### src/rtl/fifo_pkg.sv
// Shared constants and elaboration helpers for the parametrised synchronous FIFO.
package fifo_pkg;

    localparam int FIFO_NORMAL    = 0;
    localparam int FIFO_SHOWAHEAD = 1;

    // Ceiling log2 for any positive integer, not only powers of two.
    function automatic int clog2(input int n);
        int r;
        r = 0;
        for (int i = 0; i < 31; i++) begin
            if ((32'sd1 <<< i) < n) begin
                r = i + 1;
            end else begin
                r = r;
            end
        end
        return r;
    endfunction

endpackage

### src/rtl/fifo_ram_sdp.sv
// Simple dual-port storage: one synchronous write port, one read port that is
// either a registered enabled read (normal mode) or an asynchronous read (show-ahead).
module fifo_ram_sdp
    import fifo_pkg::*;
#(
    parameter  int WIDTH = 8,
    parameter  int DEPTH = 16,
    parameter  int MODE  = FIFO_NORMAL,
    localparam int AW    = clog2(DEPTH)
) (
    input  logic             clk,
    input  logic             rst,
    input  logic             clr,
    input  logic             we_i,
    input  logic [AW-1:0]    waddr_i,
    input  logic [WIDTH-1:0] wdata_i,
    input  logic             re_i,
    input  logic [AW-1:0]    raddr_i,
    output logic [WIDTH-1:0] rdata_o
);

    logic [WIDTH-1:0] mem [DEPTH];
    logic [WIDTH-1:0] rdata_q;

    // Storage array; contents are deliberately never reset.
    always_ff @(posedge clk) begin
        if (we_i) begin
            mem[waddr_i] <= wdata_i;
        end
    end

    // Registered read data for normal mode, flushed to zero by reset or clear.
    always_ff @(posedge clk or posedge rst) begin
        if (rst) begin
            rdata_q <= '0;
        end else if (clr) begin
            rdata_q <= '0;
        end else if (re_i) begin
            rdata_q <= mem[raddr_i];
        end else begin
            rdata_q <= rdata_q;
        end
    end

    assign rdata_o = (MODE == FIFO_SHOWAHEAD) ? mem[raddr_i] : rdata_q;

endmodule

### src/rtl/fifo_syn_param.sv
// Parametrised single-clock FIFO with any depth, normal or show-ahead reads,
// programmable almost-full/almost-empty levels, flush and sticky error flags.
module fifo_syn_param
    import fifo_pkg::*;
#(
    parameter  int WIDTH      = 8,
    parameter  int DEPTH      = 16,
    parameter  int SHOW_AHEAD = FIFO_NORMAL,
    parameter  int AF_LEVEL   = 14,
    parameter  int AE_LEVEL   = 2,
    localparam int AW         = clog2(DEPTH),
    localparam int CW         = clog2(DEPTH + 1)
) (
    input  logic             clk,
    input  logic             rst,
    input  logic             clr,
    input  logic             wr,
    input  logic             rd,
    input  logic [WIDTH-1:0] data,
    output logic [WIDTH-1:0] q,
    output logic             full,
    output logic             empty,
    output logic             almost_full,
    output logic             almost_empty,
    output logic [CW-1:0]    usedw,
    output logic             overflow,
    output logic             underflow
);

    localparam logic [AW-1:0] PTR_LAST = AW'(DEPTH - 1);
    localparam logic [CW-1:0] CNT_FULL = CW'(DEPTH);
    localparam logic [CW-1:0] AF_CNT   = CW'(AF_LEVEL);
    localparam logic [CW-1:0] AE_CNT   = CW'(AE_LEVEL);

    generate
        if (DEPTH < 2) begin : g_bad_depth
            $error("fifo_syn_param: DEPTH must be at least 2");
        end
        if (AF_LEVEL < 1 || AF_LEVEL > DEPTH) begin : g_bad_af
            $error("fifo_syn_param: AF_LEVEL must lie in 1..DEPTH");
        end
        if (AE_LEVEL < 0 || AE_LEVEL > DEPTH - 1) begin : g_bad_ae
            $error("fifo_syn_param: AE_LEVEL must lie in 0..DEPTH-1");
        end
    endgenerate

    logic [AW-1:0]    wr_ptr_q, wr_ptr_d, rd_ptr_q, rd_ptr_d;
    logic [CW-1:0]    count_q, count_d;
    logic             ovf_q, ovf_d, udf_q, udf_d;
    logic             wr_acc_s, rd_acc_s;
    logic             ram_we_s, ram_re_s;
    logic [WIDTH-1:0] ram_rdata_s;

    // Modulo-DEPTH increment; works for non-power-of-two depths.
    function automatic logic [AW-1:0] ptr_inc(input logic [AW-1:0] p);
        return (p == PTR_LAST) ? '0 : p + AW'(1);
    endfunction

    assign full         = (count_q == CNT_FULL);
    assign empty        = (count_q == '0);
    assign almost_full  = (count_q >= AF_CNT);
    assign almost_empty = (count_q <= AE_CNT);
    assign usedw        = count_q;
    assign overflow     = ovf_q;
    assign underflow    = udf_q;

    // Acceptance: a full FIFO still takes a write when a read frees a slot.
    always_comb begin
        rd_acc_s = rd & ~empty;
        wr_acc_s = wr & (~full | rd_acc_s);
        ram_we_s = wr_acc_s & ~clr;
        ram_re_s = rd_acc_s & ~clr;
    end

    // Next-state for pointers, count and sticky flags; flush wins over traffic.
    always_comb begin
        wr_ptr_d = wr_ptr_q;
        rd_ptr_d = rd_ptr_q;
        count_d  = count_q;
        ovf_d    = ovf_q;
        udf_d    = udf_q;
        if (clr) begin
            wr_ptr_d = '0;
            rd_ptr_d = '0;
            count_d  = '0;
            ovf_d    = 1'b0;
            udf_d    = 1'b0;
        end else begin
            if (wr_acc_s) begin
                wr_ptr_d = ptr_inc(wr_ptr_q);
            end else begin
                wr_ptr_d = wr_ptr_q;
            end
            if (rd_acc_s) begin
                rd_ptr_d = ptr_inc(rd_ptr_q);
            end else begin
                rd_ptr_d = rd_ptr_q;
            end
            if (wr_acc_s && !rd_acc_s) begin
                count_d = count_q + CW'(1);
            end else if (rd_acc_s && !wr_acc_s) begin
                count_d = count_q - CW'(1);
            end else begin
                count_d = count_q;
            end
            if (wr && !wr_acc_s) begin
                ovf_d = 1'b1;
            end else begin
                ovf_d = ovf_q;
            end
            if (rd && !rd_acc_s) begin
                udf_d = 1'b1;
            end else begin
                udf_d = udf_q;
            end
        end
    end

    // State registers.
    always_ff @(posedge clk or posedge rst) begin
        if (rst) begin
            wr_ptr_q <= '0;
            rd_ptr_q <= '0;
            count_q  <= '0;
            ovf_q    <= 1'b0;
            udf_q    <= 1'b0;
        end else begin
            wr_ptr_q <= wr_ptr_d;
            rd_ptr_q <= rd_ptr_d;
            count_q  <= count_d;
            ovf_q    <= ovf_d;
            udf_q    <= udf_d;
        end
    end

    fifo_ram_sdp #(
        .WIDTH (WIDTH),
        .DEPTH (DEPTH),
        .MODE  (SHOW_AHEAD)
    ) u_ram (
        .clk     (clk),
        .rst     (rst),
        .clr     (clr),
        .we_i    (ram_we_s),
        .waddr_i (wr_ptr_q),
        .wdata_i (data),
        .re_i    (ram_re_s),
        .raddr_i (rd_ptr_q),
        .rdata_o (ram_rdata_s)
    );

    // Show-ahead presents zero while empty; normal mode passes the registered read.
    always_comb begin
        if ((SHOW_AHEAD == FIFO_SHOWAHEAD) && empty) begin
            q = '0;
        end else begin
            q = ram_rdata_s;
        end
    end

endmodule

### config.mk
export PLATFORM = asap7
export DESIGN_NAME = fifo_syn_param
export DESIGN_NICKNAME = d
export VERILOG_FILES = /design/src/rtl/fifo_pkg.sv /design/src/rtl/fifo_ram_sdp.sv /design/src/rtl/fifo_syn_param.sv
export SDC_FILE = /design/constraint.sdc
export NUM_CORES = 1
export LEC_CHECK = 0
export ABC_AREA = 1
export CORE_MARGIN = 1
export CORE_UTILIZATION = 45
export CORNER = WC
export DETAILED_ROUTE_END_ITERATION = 7
export DONT_BUFFER_PORTS = 1
export SLEW_MARGIN = 30
export SYNTH_ARGS = -nofsm -noshare
export SYNTH_HDL_FRONTEND = slang
export SYNTH_SLANG_ARGS = --single-unit
### constraint.sdc
# times in ps, capacitances in fF
create_clock -name clk -period 680 [get_ports clk]
set_input_delay 68 -clock clk [delete_from_list [all_inputs] [get_ports clk]]
set_output_delay 68 -clock clk [all_outputs]
set_load 5 [all_outputs]
=== Word-level counts from Yosys, hierarchy flattened ===
Memory sizes are Yosys's and may differ from the RTL's.
Cells that the tools add are included.

* Register bits after elaboration: 23
* Bits in writable memories: 128
* Input bits: 13
* Logic and storage cells: 54
* Memories kept: 1

{| class="wikitable"
|+ Memory list
! name !! words !! bits a word !! rd ports !! clocked after memory_dff !! write ports !! line !! RTL
|-
| u_ram.mem || 16 || 8 || 1 || 0 || 1 || fifo_ram_sdp.sv:22 || <nowiki>logic [WIDTH-1:0] mem [DEPTH];</nowiki>
|}

* Add/subtract/negate cells: 4
* $lt $le $gt $ge: 2
* Eq/ne operators: 3
* Multiplexer cells: 17
* Bitwise operators: 8
* Reductions and logical operators: 13

{| class="wikitable"
|+ Operators with widths
! cell !! count
|-
| two-way mux 4 bit || 6
|-
| two-way mux 8 bit || 2
|-
| two-way mux 5 bit || 3
|-
| nonzero test 2 bit || 5
|-
| adder 4 x 1 -> 4 bit, second input constant || 2
|-
| equality test 4 bit, second input constant || 2
|-
| two-way mux 1 bit || 6
|-
| adder 5 x 1 -> 5 bit, second input constant || 1
|-
| equality test 5 bit, second input constant || 1
|-
| >= comparator 5 x 4 -> 1 bit, second input constant || 1
|-
| <= comparator 5 x 2 -> 1 bit, second input constant || 1
|-
| logical NOT 5 bit || 1
|-
| subtractor 5 x 1 -> 5 bit, second input constant || 1
|-
| bitwise AND 1 bit || 4
|-
| logical AND 1 bit || 4
|-
| NOT 1 bit || 3
|-
| nonzero test 3 bit || 1
|-
| logical NOT 1 bit || 2
|-
| OR 1 bit || 1
|}

=== Longest topological paths before layout ===
Gate-level depths: netlist of the first run.

* Depth in word-level cells: 10
* Mapped depth: 12

=== By module ===
Synthesis of the first run repeated with hierarchy kept, for this count alone.

* Cell total of the unflattened synthesis: 898
* Area total of the unflattened synthesis: 117.602 um2

{| class="wikitable"
|+ By module, submodules not included
! module !! times used !! cells each !! area an instance (um2) !! seq. area each (um2)
|-
| fifo_ram_sdp || 1 || 789 || 103.139 || 40.357
|-
| fifo_syn_param || 1 || 109 || 14.463 || 5.686
|}

=== Worst setup path before layout of the first run ===
Ideal clock, no wire load.

* Path type: flip-flop to flip-flop
* From: register count_q[2], in the netlist usedw[2]
* To: register count_q[4], in the netlist usedw[4]
* Library setup time: 37.0 ps
* Data arrival time: 571.3 ps
* Required time: 643.0 ps
* Setup slack: 71.7 ps
* Cell stages (with the launch flop): 12
* Clock period less this slack: 608.3 ps
* Cells stage by stage: DFFASRHQNx1 NAND2x2 NOR3x2 AOI21x1 NAND2x1 FAx1 INVx1 AND2x2 NAND3x1 OAI21x1 AND2x2 NOR2x1

* Elaborated cells between the ends (all ways): 17
* Classes of those cells: add/sub (2); eq/ne (1); mux (3); bitwise (5); reduce/logical (6)

{| class="wikitable"
|+ RTL lines
! what !! line !! RTL
|-
| start, declared || fifo_syn_param.sv:48 || <nowiki>logic [CW-1:0] count_q, count_d;</nowiki>
|-
| start signal, assigned || fifo_syn_param.sv:130 || <nowiki>count_q <= count_d;</nowiki>
|-
| equality test 5 bit (*) || fifo_syn_param.sv:59 || <nowiki>assign full = (count_q == CNT_FULL);</nowiki>
|-
| net full || fifo_syn_param.sv:21 || <nowiki>output logic full,</nowiki>
|-
| NOT 1 bit (*) || fifo_syn_param.sv:70 || <nowiki>wr_acc_s = wr & (~full | rd_acc_s);</nowiki>
|-
| OR 1 bit (*) || fifo_syn_param.sv:70 ||
|-
| bitwise AND 1 bit (*) || fifo_syn_param.sv:70 ||
|-
| logical AND 1 bit or logical NOT 1 bit (tied branches) || fifo_syn_param.sv:99, fifo_syn_param.sv:101 ||
|-
| two-way mux 5 bit or logical AND 1 bit (tied branches) || fifo_syn_param.sv:99, fifo_syn_param.sv:101 ||
|-
| two-way mux 5 bit or nonzero test 3 bit (tied branches) || -- ||
|}

The timed path passes the listed nets; every way through them passes the cells marked *. The select of a mux whose other input is x is not followed.
A chain may end at the register's enable or synchronous reset.

=== Worst setup path after layout of the first run ===
* From: register count_q[0], in the netlist usedw[0]
* To: register count_q[4], in the netlist usedw[4]

Same word-level chain as after synthesis.

==> results.json, run 1 <==
{
  "status": "completed",
  "m2_length_um": 1050,
  "ys_seq_area_frac": 0.391,
  "ctsLongestPathBuffers": 2,
  "track_usage": 0.0957,
  "num_vias": 7718,
  "crit_arrival_ps": 700,
  "startpoint_type": "register",
  "max_cap_violations": 0,
  "slew_violations": 0,
  "rsz0062_at_grt": "false",
  "hold_violations": 0,
  "ctsHoldBuffers": 7,
  "netlist_area_um2": 118,
  "ir_drop_uv": 3620,
  "worst_path_max_delay_cell": "DFFASRHQNx1",
  "crit_buf_inv": 1,
  "leakagePower_nw": 1470,
  "slew_headroom": 0.326,
  "cp.required_ps": 778,
  "start_util": 0.459,
  "synth.avg_cell_area_um2": 0.129,
  "endpoint_kind": "register",
  "clkPwrFrac": 0.337,
  "wl_m4_um": 216,
  "nNetsFinal": 937,
  "synth.distinct_cells": 31,
  "rows": 59,
  "dr.pass1.iters": 4,
  "postSynthCellCount": 910,
  "power_frac_seq": 0.365,
  "layout-area-overhead-vs-synth_pct": 7.10,
  "clk_pin_slew_ps": 25,
  "p_comb_frac": 0.298,
  "drive_above_1_share": 0.153,
  "cts.sinks": 151,
  "path_common_cell": "AND2x2",
  "ant_nets": 0,
  "clk_latency_ps": 125,
  "vias_per_cell": 7.33,
  "cts_setup_buffers": 0,
  "synth_compound_area_frac": 0.404,
  "totalPowerFinal_uw": 699,
  "cts_made_buffers": 17,
  "drc_errors": 0,
  "cts-resized-gates": 0,
  "fillers": 1276,
  "power_density_mw_per_mm2": 5550,
  "route.m3.wl_um": 1240,
  "crit_type": "register to register",
  "cts_tree": "done",
  "drt_iter0_drc": 91,
  "grt_pass1_vias": 6693,
  "grt_overflow_total": 0,
  "utilization": 0.492,
  "routed_wl_um": 2540,
  "path_cells": "NAND2x2 -> NOR3x2 -> AOI21x1 -> NAND2x1 -> FAx1 -> INVx1 -> AND2x2 -> NAND3x1 -> OAI21x1 -> AND2x2 -> NOR2x1",
  "die_width_um": 18.2,
  "finalCritPeriodShare": 0.886,
  "fmax_mhz": 1660,
  "cts_root_buf": "BUFx4",
  "die_h_um": 18.2,
  "synth-seq-cells": 151,
  "io_buffers": 0,
  "htreeDepth": 4,
  "ys_warn_count": 1,
  "io_pins": 32,
  "slowest_delay_ps": 116,
  "cp_max_fo": 6,
  "worst_pin_slew_ps": 216,
  "async_flop_share": 0.152,
  "skew_ps": 8.69,
  "synthXorXnorAreaFrac": 0.00545,
  "core_area_um2": 256,
  "min_period_ps": 602,
  "antenna_cells": 0,
  "tns_ps": 0,
  "die_area_um2": 330,
  "synth_comb_area_leader": "compound AO/OA/AOI/OAI gates",
  "p_int_uw": 466,
  "power.switching_uw": 232,
  "grt_max_degree": 37,
  "dp_hpwl_um": 1750,
  "synth-simple-area-share": 0.0766,
  "avgRoutedWirePerCell_um": 2.41,
  "synthAdderAreaFrac": 0.00347,
  "whs_ps": 2.39,
  "switching_share": 0.332,
  "synth_ff_type": "DFFHQNx1",
  "final-setup-viol-count": 0,
  "grt_pass1_wl_um": 3840,
  "gp_congestion": 0.578,
  "cp_top_family": "simple AND/OR/NAND/NOR gates",
  "holdCritPathClass": "primary input to async pin"
}
==> logic make-up after synthesis <==
| group | count (synthesis) |
|---|---|
| AO/OA/AOI/OAI | 409 |
| buffers and inverters | 248 |
| flip-flops | 151 |
| AND/OR/NAND/NOR | 95 |
| XOR/XNOR | 4 |
| adder cells (fa/ha/maj) | 2 |
| other | 1 |
==> path summary, 6_finish.rpt <==
kind | startpoint | endpoint | slack, ps | cells after the start
max in group asynchronous | rst | wr_ptr_q[0]$_DFFE_PP0P_ | 629 | 3
worst min-delay path | rst | underflow$_DFFE_PP0P_ | 2 | 3
worst max-delay path | usedw[0]$_DFFE_PP0P_ | usedw[4]$_DFFE_PP0P_ | 78 | 11
worst min register to register | u_ram.mem[13][1]$_DFFE_PP_ | u_ram.mem[13][1]$_DFFE_PP_ | 89 | 3
worst max register to register | usedw[0]$_DFFE_PP0P_ | usedw[4]$_DFFE_PP0P_ | 78 | 11
min in group clk | wr | wr_ptr_q[3]$_DFFE_PP0P_ | 10 | 4
==> per-stage QoR <==
step	cells	area [um2]	worst slack [ps]
2_1_floorplan	932	119	71.7
3_3_place_gp	1010	118	80.2
3_5_place_dp	1012	119	73.9
4_1_cts	1051	126	76.1
5_1_grt	1053	126	53.5
6_report	1053	126	77.7
==> layer usage <==
layer,global-route usage,part of all wire
M2,0.240,0.41
M3,0.190,0.49
M4,0.0215,0.085
M5,0.0161,0.011
M6,0,0
M7,0,0
==> area by class of cell <==
type                    instances  area (um2)  area share
multi-input cells             510        57.6       0.457
flip-flops and latches        151        46.0       0.365
inverters                     174        7.70      0.0611
clock buffers                  24        5.76      0.0457
repair buffers                 45        3.53      0.0280
well taps                     118        3.44      0.0273
tie cells                      23        1.01     0.00798
clock inverters                 8       0.962     0.00764
==> worst register-to-register path, stage delays in order, from the launching register on <==
cell and delay [ps]:
DFFASRHQNx1 116, NAND2x2 48, NOR3x2 44, AOI21x1 69
NAND2x1 51, FAx1 64, INVx1 37, AND2x2 41
NAND3x1 27, OAI21x1 26, AND2x2 35, NOR2x1 17
==> power by group through the flow <==
stage	Combinational [mW]	Sequential, mW	Clock [mW]
2_1_floorplan	0.183	0.260	0
3_5_place_dp	0.208	0.262	0
5_1_grt	0.219	0.256	0.244
6_report	0.209	0.255	0.236
4_1_cts	0.209	0.255	0.237
3_3_place_gp	0.206	0.262	0
==> cell usage after synthesis, types with 3 or more instances <==
| cell | number | area share |
|---|---|---|
| AND3x1 | 12 | 0.0089 |
| AOI21x1 | 8 | 0.0079 |
| OAI21x1 | 283 | 0.28 |
| BUFx4f | 3 | 0.0030 |
| XOR2x2 | 4 | 0.0055 |
| AOI22x1 | 7 | 0.0087 |
| OA21x2 | 36 | 0.031 |
| BUFx2 | 40 | 0.025 |
| BUFx3 | 25 | 0.019 |
| NOR2x1 | 17 | 0.013 |
| OAI22x1 | 3 | 0.0037 |
| BUFx6f | 6 | 0.0074 |
| INVx1 | 172 | 0.064 |
| AND2x2 | 11 | 0.0082 |
| OR3x1 | 21 | 0.016 |
| AO21x1 | 46 | 0.034 |
| AOI221x1 | 14 | 0.024 |
| DFFASRHQNx1 | 23 | 0.074 |
| DFFHQNx1 | 128 | 0.32 |
| AO22x1 | 8 | 0.0089 |
| NAND2x1 | 21 | 0.016 |
| NAND2x2 | 6 | 0.0074 |
| OR2x2 | 4 | 0.0030 |
==> registers in the layout, summed over array words and instances (netlist names) <==
register and flops:
overflow 1, wr_ptr_q 4, u_ram.mem 128, rd_ptr_q 4, usedw 5, underflow 1, u_ram.rdata_o 8
==> cell usage in the layout (no fill, tap or decap), types with 11 or more instances in the layout <==
cell	count
NOR2x1	17
OAI21x1	283
BUFx2	38
AND2x2	11
INVx1	170
AO21x1	46
AND3x1	12
TIEHIx1	23
BUFx10	16
OR3x1	21
AOI221x1	14
OA21x2	36
DFFHQNx1	128
NAND2x1	21
DFFASRHQNx1	23
No activity file was read; power rests on OpenSTA's default activity.
==> run 2: changes to the inputs <==
==> constraint.sdc (replaced) <==
# times in ps, capacitances in fF
create_clock -name clk -period 690 [get_ports clk]
set_input_delay 69 -clock clk [delete_from_list [all_inputs] [get_ports clk]]
set_output_delay 69 -clock clk [all_outputs]
set_load 5 [all_outputs]
==> run 2 against run 1 <==
Net effect:
- die area stayed put
- global-route usage barely moved
- largest cell class unchanged
- clock skew increased by 1.5 ps
==> results.json, run 2 (synthesized netlist as in run 1, its figures left out) <==
{
  "status": "completed",
  "io_pins": 32,
  "worst-r2r-setup-slack_ps": 90,
  "max_cap_violations": 0,
  "regArea_um2": 46.0,
  "ir_drop_uv": 3250,
  "r2r-start": "usedw[0]$_DFFE_PP0P_",
  "track_usage": 0.0960,
  "crit_arrival_ps": 700,
  "start_util": 0.459,
  "startpoint_type": "register",
  "avgRoutedWirePerCell_um": 2.39,
  "crit_path_start": "usedw[0]$_DFFE_PP0P_",
  "routed_wl_um": 2530,
  "crit_type": "register to register",
  "leakagePower_nw": 1470,
  "largest_reg_flops": 128,
  "regMostFlops": "u_ram.mem",
  "layout-area-overhead-vs-synth_pct": 6.72,
  "ctsLongestPathBuffers": 2,
  "cts_tree": "done",
  "multi_input_area_um2": 57.6,
  "power_density_mw_per_mm2": 5280,
  "antenna_cells": 0,
  "tns_ps": 0,
  "finalCritPeriodShare": 0.870,
  "htreeDepth": 4,
  "dp.cells": 1015,
  "utilization": 0.490,
  "grt_util_m2": 0.241,
  "skew_ps": 10.2,
  "io_buffers": 0,
  "holdCritPathClass": "primary input to async pin",
  "gp_congestion": 0.583,
  "die_area_um2": 330,
  "wl_m4_um": 175,
  "slew_violations": 0,
  "finalNonFillerCells": 1057,
  "fillers": 1324,
  "worst_pin_slew_ps": 210,
  "endpoint_kind": "register",
  "hold_violations": 0,
  "drive_above_1_share": 0.155,
  "grt_overflow_total": 0,
  "vias_per_cell": 7.35,
  "grt_max_degree": 38,
  "worst_r2r_endpoint": "usedw[4]$_DFFE_PP0P_",
  "cts_root_buf": "BUFx4",
  "final_common_cell": "OAI21x1",
  "slew_headroom": 0.345,
  "cts_made_buffers": 17,
  "clk_pin_slew_ps": 26,
  "cts_setup_buffers": 0,
  "grt_pass1_vias": 6861,
  "clk_latency_ps": 127,
  "cp_max_fo": 6,
  "layout_common_cells": "283 x OAI21x1, 171 x INVx1, 128 x DFFHQNx1",
  "r2r_cells": 11,
  "num_vias": 7769,
  "rows": 59,
  "nNetsFinal": 941,
  "m2_length_um": 1070,
  "rsz0062_at_grt": "false",
  "dp_hpwl_um": 1750,
  "cts.sinks": 151,
  "min_period_ps": 600,
  "route.m3.wl_um": 1250,
  "busiest_layer": "M2",
  "dr.pass1.iters": 3,
  "core_area_um2": 256,
  "cp.required_ps": 790,
  "ant_nets": 0,
  "grt_util_m3": 0.191,
  "m4_usage": 0.0196,
  "fmax_mhz": 1670,
  "die_h_um": 18.2,
  "grt_pass1_wl_um": 3880,
  "final-setup-viol-count": 0,
  "die_width_um": 18.2,
  "drt_iter0_drc": 90,
  "drc_errors": 0
}
run 2: changes by cell type in the layout (fill, tap and decap cells not counted), sizes merged:
cell / before / now
BUF: 69 / 74
CKINVDC: 1 / 0
run 2: worst max-delay path, stage by stage (launching register included):
cell and delay [ps]:
DFFASRHQNx1 115, NAND2x2 47, NOR3x2 43, AOI21x1 69, NAND2x1 51, FAx1 64, INVx1 37, AND2x2 41
NAND3x1 27, OAI21x1 27, AND2x2 35, NOR2x1 17
run 2: timing repair:
item / 4_1_cts / 5_1_grt
endpoints found under the hold margin: 41 / 1
gates resized for setup: 0 / 0
hold buffers: 7 / 1
run 2: metal layers:
layer,up-vias,share of wire
M6,0,0
M3,302,0.49
M1,2995,-
M4,34,0.069
M7,-,0
M2,4438,0.42
M5,0,0.013
run 2: power breakdown:
group | switching [mW] | internal [mW] | leakage [nW] | total, mW
combinational | 0.128 | 0.0759 | 968 | 0.205
clock | 0.0831 | 0.124 | 115 | 0.207
sequential | 0.0127 | 0.238 | 392 | 0.251
run 2: through the flow:
stage	hold WS (ps)	setup WS (ps)	power [mW]	area, um2
after floorplan	86.7	81.7	0.437	119
after global placement	62.9	91.6	0.459	118
after detailed placement	63.3	83.7	0.461	119
after CTS	1.69	85.8	0.664	125
after global routing	0.537	64.1	0.682	126
final	2.52	89.7	0.663	126
run 2: worst max-delay path by stage:
stage / to / slack (ps) / depth (start not counted)
6_report: usedw[4]$_DFFE_PP0P_ / 90 / 11
5_1_grt: usedw[4]$_DFFE_PP0P_ / 64 / 11
4_1_cts: usedw[4]$_DFFE_PP0P_ / 86 / 11
3_5_place_dp: usedw[4]$_DFFE_PP0P_ / 84 / 11
3_3_place_gp: usedw[4]$_DFFE_PP0P_ / 92 / 11
2_1_floorplan: usedw[4]$_DFFE_PP0P_ / 82 / 11
run 2: area by class of cell:
class / count / area share
clock buffer: 25 / 0.0404
clock inverter: 7 / 0.00488
inverter: 174 / 0.0612
multi-input combinational: 510 / 0.459
sequential: 151 / 0.367
tap: 118 / 0.0274
tie: 23 / 0.00801
timing repair buffer: 49 / 0.0329
==> run 3: changes to the inputs <==
--- a/config.mk
+++ b/config.mk
@@ -5,12 +5,14 @@
 export SDC_FILE = /design/constraint.sdc
 export NUM_CORES = 1
 export LEC_CHECK = 0
-export ABC_AREA = 1
+export CELL_PAD_IN_SITES_DETAIL_PLACEMENT = 1
+export CELL_PAD_IN_SITES_GLOBAL_PLACEMENT = 1
 export CORE_MARGIN = 1
 export CORE_UTILIZATION = 45
 export CORNER = WC
 export DETAILED_ROUTE_END_ITERATION = 7
 export DONT_BUFFER_PORTS = 1
+export PLACE_DENSITY_LB_ADDON = 0.1
 export SLEW_MARGIN = 30
 export SYNTH_ARGS = -nofsm -noshare
 export SYNTH_HDL_FRONTEND = slang
==> run 3 against run 2 <==
Net effect:
- non-clock buffer count grew 5
- sequential power grew 16%
- routed wire length shrank 6.1%
- cell count shrank 7.0%
- via count shrank 7.4%
- power grew 12%
- hold slack gained 4.4 ps
- clock power shrank 6%
- critical endpoint is now usedw[2]$_DFFE_PP0P_
- clock skew shrank 0.39 ps
==> results.json, run 3 <==
{
  "p_comb_frac": 0.345,
  "ir_drop_uv": 2150,
  "synth_comb_area_leader": "simple AND/OR/NAND/NOR gates",
  "max_cap_violations": 0,
  "place_area_um2": 108,
  "largest_reg_flops": 128,
  "m2_length_um": 1040,
  "utilization": 0.486,
  "cts.sinks": 151,
  "status": "completed",
  "synth.distinct_cells": 34,
  "final-setup-viol-count": 0,
  "power_density_mw_per_mm2": 6420,
  "synth.avg_cell_area_um2": 0.131,
  "switching_share": 0.328,
  "cp_max_fo": 7,
  "antenna_cells": 0,
  "place_ws_ps": 87.5,
  "min_period_ps": 597,
  "clkPwrFrac": 0.263,
  "dp.cells": 925,
  "worst_pin_slew_ps": 187,
  "whs_ps": 6.93,
  "slowest_delay_ps": 127,
  "synth-seq-cells": 151,
  "ant_nets": 0,
  "slew_headroom": 0.415,
  "synthXorXnorAreaFrac": 0.00887,
  "rows": 57,
  "grt_pass1_vias": 6697,
  "grt_overflow_total": 0,
  "p_int_uw": 498,
  "cts_made_buffers": 17,
  "fmax_mhz": 1670,
  "crit_arrival_ps": 690,
  "clk_latency_ps": 125,
  "async_flop_share": 0.152,
  "power_frac_seq": 0.392,
  "io_buffers": 0,
  "cp.required_ps": 783,
  "tns_ps": 0,
  "slew_violations": 0,
  "synth_top_area_cell": "DFFHQNx1",
  "dp_hpwl_um": 1620,
  "yosysMostFrequentCell": "AO21x1",
  "grt_pass1_wl_um": 3670,
  "crit_type": "register to register",
  "fin_ws_ps": 92.7,
  "die_h_um": 17.5,
  "cts_tree": "done",
  "num_vias": 7197,
  "netlist_area_um2": 109,
  "ys_seq_area_frac": 0.424,
  "drt_iter0_drc": 195,
  "clk_pin_slew_ps": 26,
  "finalNonFillerCells": 983,
  "cts-resized-gates": 0,
  "holdCritPathClass": "primary input to async pin",
  "path_cells": "AND5x1 -> NOR2x2 -> NOR2x2 -> INVx1 -> FAx1 -> FAx1 -> INVx1 -> OR3x1 -> OAI21x1",
  "die_width_um": 17.5,
  "fin_area_um2": 116,
  "route.m3.wl_um": 1140,
  "layout-area-overhead-vs-synth_pct": 6.74,
  "startpoint_type": "register",
  "avgRoutedWirePerCell_um": 2.41,
  "wl_m4_um": 158,
  "track_usage": 0.0958,
  "fillers": 1510,
  "ys_warn_count": 1,
  "synthAdderAreaFrac": 0.00376,
  "regMostFlops": "u_ram.mem",
  "synth-simple-area-share": 0.234,
  "finalCritPeriodShare": 0.866,
  "htreeDepth": 4,
  "dr.pass1.iters": 4,
  "power.switching_uw": 244,
  "drive_above_1_share": 0.246,
  "synth_ff_type": "DFFHQNx1",
  "hold_violations": 0,
  "die_area_um2": 307,
  "io_pins": 32,
  "synth_compound_area_frac": 0.223,
  "vias_per_cell": 7.32,
  "endpoint_kind": "register",
  "nNetsFinal": 871,
  "worst_path_max_delay_cell": "DFFASRHQNx1",
  "leakagePower_nw": 1410,
  "final_common_cell": "AO21x1",
  "drc_errors": 0,
  "cts_root_buf": "BUFx4",
  "yosys.area.top_type_share": 0.344,
  "gp_congestion": 0.568,
  "grt_max_degree": 75,
  "synthTopCellsByCount": "132 x AO21x1, 128 x DFFHQNx1, 118 x NOR2x1",
  "postSynthCellCount": 829,
  "core_area_um2": 239,
  "routed_wl_um": 2370,
  "synth.area.top_cells": "DFFHQNx1 34%, AO21x1 11%, NOR2x1 9.5%",
  "totalPowerFinal_uw": 744,
  "skew_ps": 9.82,
  "ctsLongestPathBuffers": 2,
  "layout_common_cells": "132 x AO21x1, 128 x DFFHQNx1, 118 x NOR2x1",
  "top_signal_layer_used": "M5",
  "rsz0062_at_grt": "false",
  "start_util": 0.455
}
[run 3: cell count changes after synthesis, sizes merged, moves of 8 or more]
cell / previous run / this run
AOI221: 14 / 0
OR3: 21 / 8
NOR2: 17 / 128
AO22: 8 / 0
AO21: 46 / 143
INV: 174 / 86
AND4: 0 / 26
OR4: 0 / 11
NAND2: 27 / 65
OAI21: 283 / 14
OA211: 0 / 58
OA21: 36 / 17
[run 3: final timing paths]
check	from	end	slack (ps)	depth (start not counted)
worst min-delay path	rst	usedw[1]$_DFFE_PP0P_	7	3
min in group clk	clr	usedw[1]$_DFFE_PP0P_	14	4
max in group asynchronous	rst	wr_ptr_q[2]$_DFFE_PP0P_	632	3
worst min register to register	u_ram.mem[15][0]$_DFFE_PP_	u_ram.mem[15][0]$_DFFE_PP_	98	2
worst max-delay path	usedw[4]$_DFFE_PP0P_	usedw[2]$_DFFE_PP0P_	93	9
worst max register to register	usedw[4]$_DFFE_PP0P_	usedw[2]$_DFFE_PP0P_	93	9
[run 3: power groups by stage]
stage	clock, mW	sequential [mW]	combinational (mW)
after floorplan	0	0.291	0.229
after global placement	0	0.297	0.242
after detailed placement	0	0.299	0.246
after CTS	0.197	0.292	0.252
after global routing	0.204	0.295	0.269
final	0.195	0.292	0.256
[run 3: routing by layer]
layer	GRT usage	vias up
M7	0	-
M3	0.190	303
M4	0.0253	31
M1	-	2786
M5	0.0166	0
M2	0.235	4077
M6	0	0
[run 3: worst max-delay path: cells and delay by family, from the launching register on]
kind                       cells  cell delay (ps)
and+or+nand+nor                4              210
DFF                            1              127
AOI/OAI and AO/OA              1               14
adders and majority gates      2              166
buffers and inverters          2               46
[run 3: layout make-up]
cell class	instances	area, um2	share of cell area
multi-input cells	523	51.0	0.440
repair buffers	54	5.37	0.0463
clock inverters	9	0.744	0.00642
well taps	114	3.32	0.0287
flip-flops and latches	151	46.0	0.397
tie cells	23	1.01	0.00868
inverters	86	3.79	0.0327
clock buffers	23	4.62	0.0399
[run 3: logic make-up (layout without fill, tap and decap cells)]
family | count (synthesis) | in the layout
simple gates | 273 | 273
compound gates | 242 | 242
buf+inv | 154 | 172
flops | 151 | 151
xor+xnor | 6 | 6
fa+ha+maj | 2 | 2
other cells | 1 | 23
[run 3: repair_timing]
action / in CTS / in global routing
endpoints found under the setup margin: 0 / 0
hold buffers: 16 / 0
hold endpoints to repair: 165 / 0
setup buffers: 0 / 0
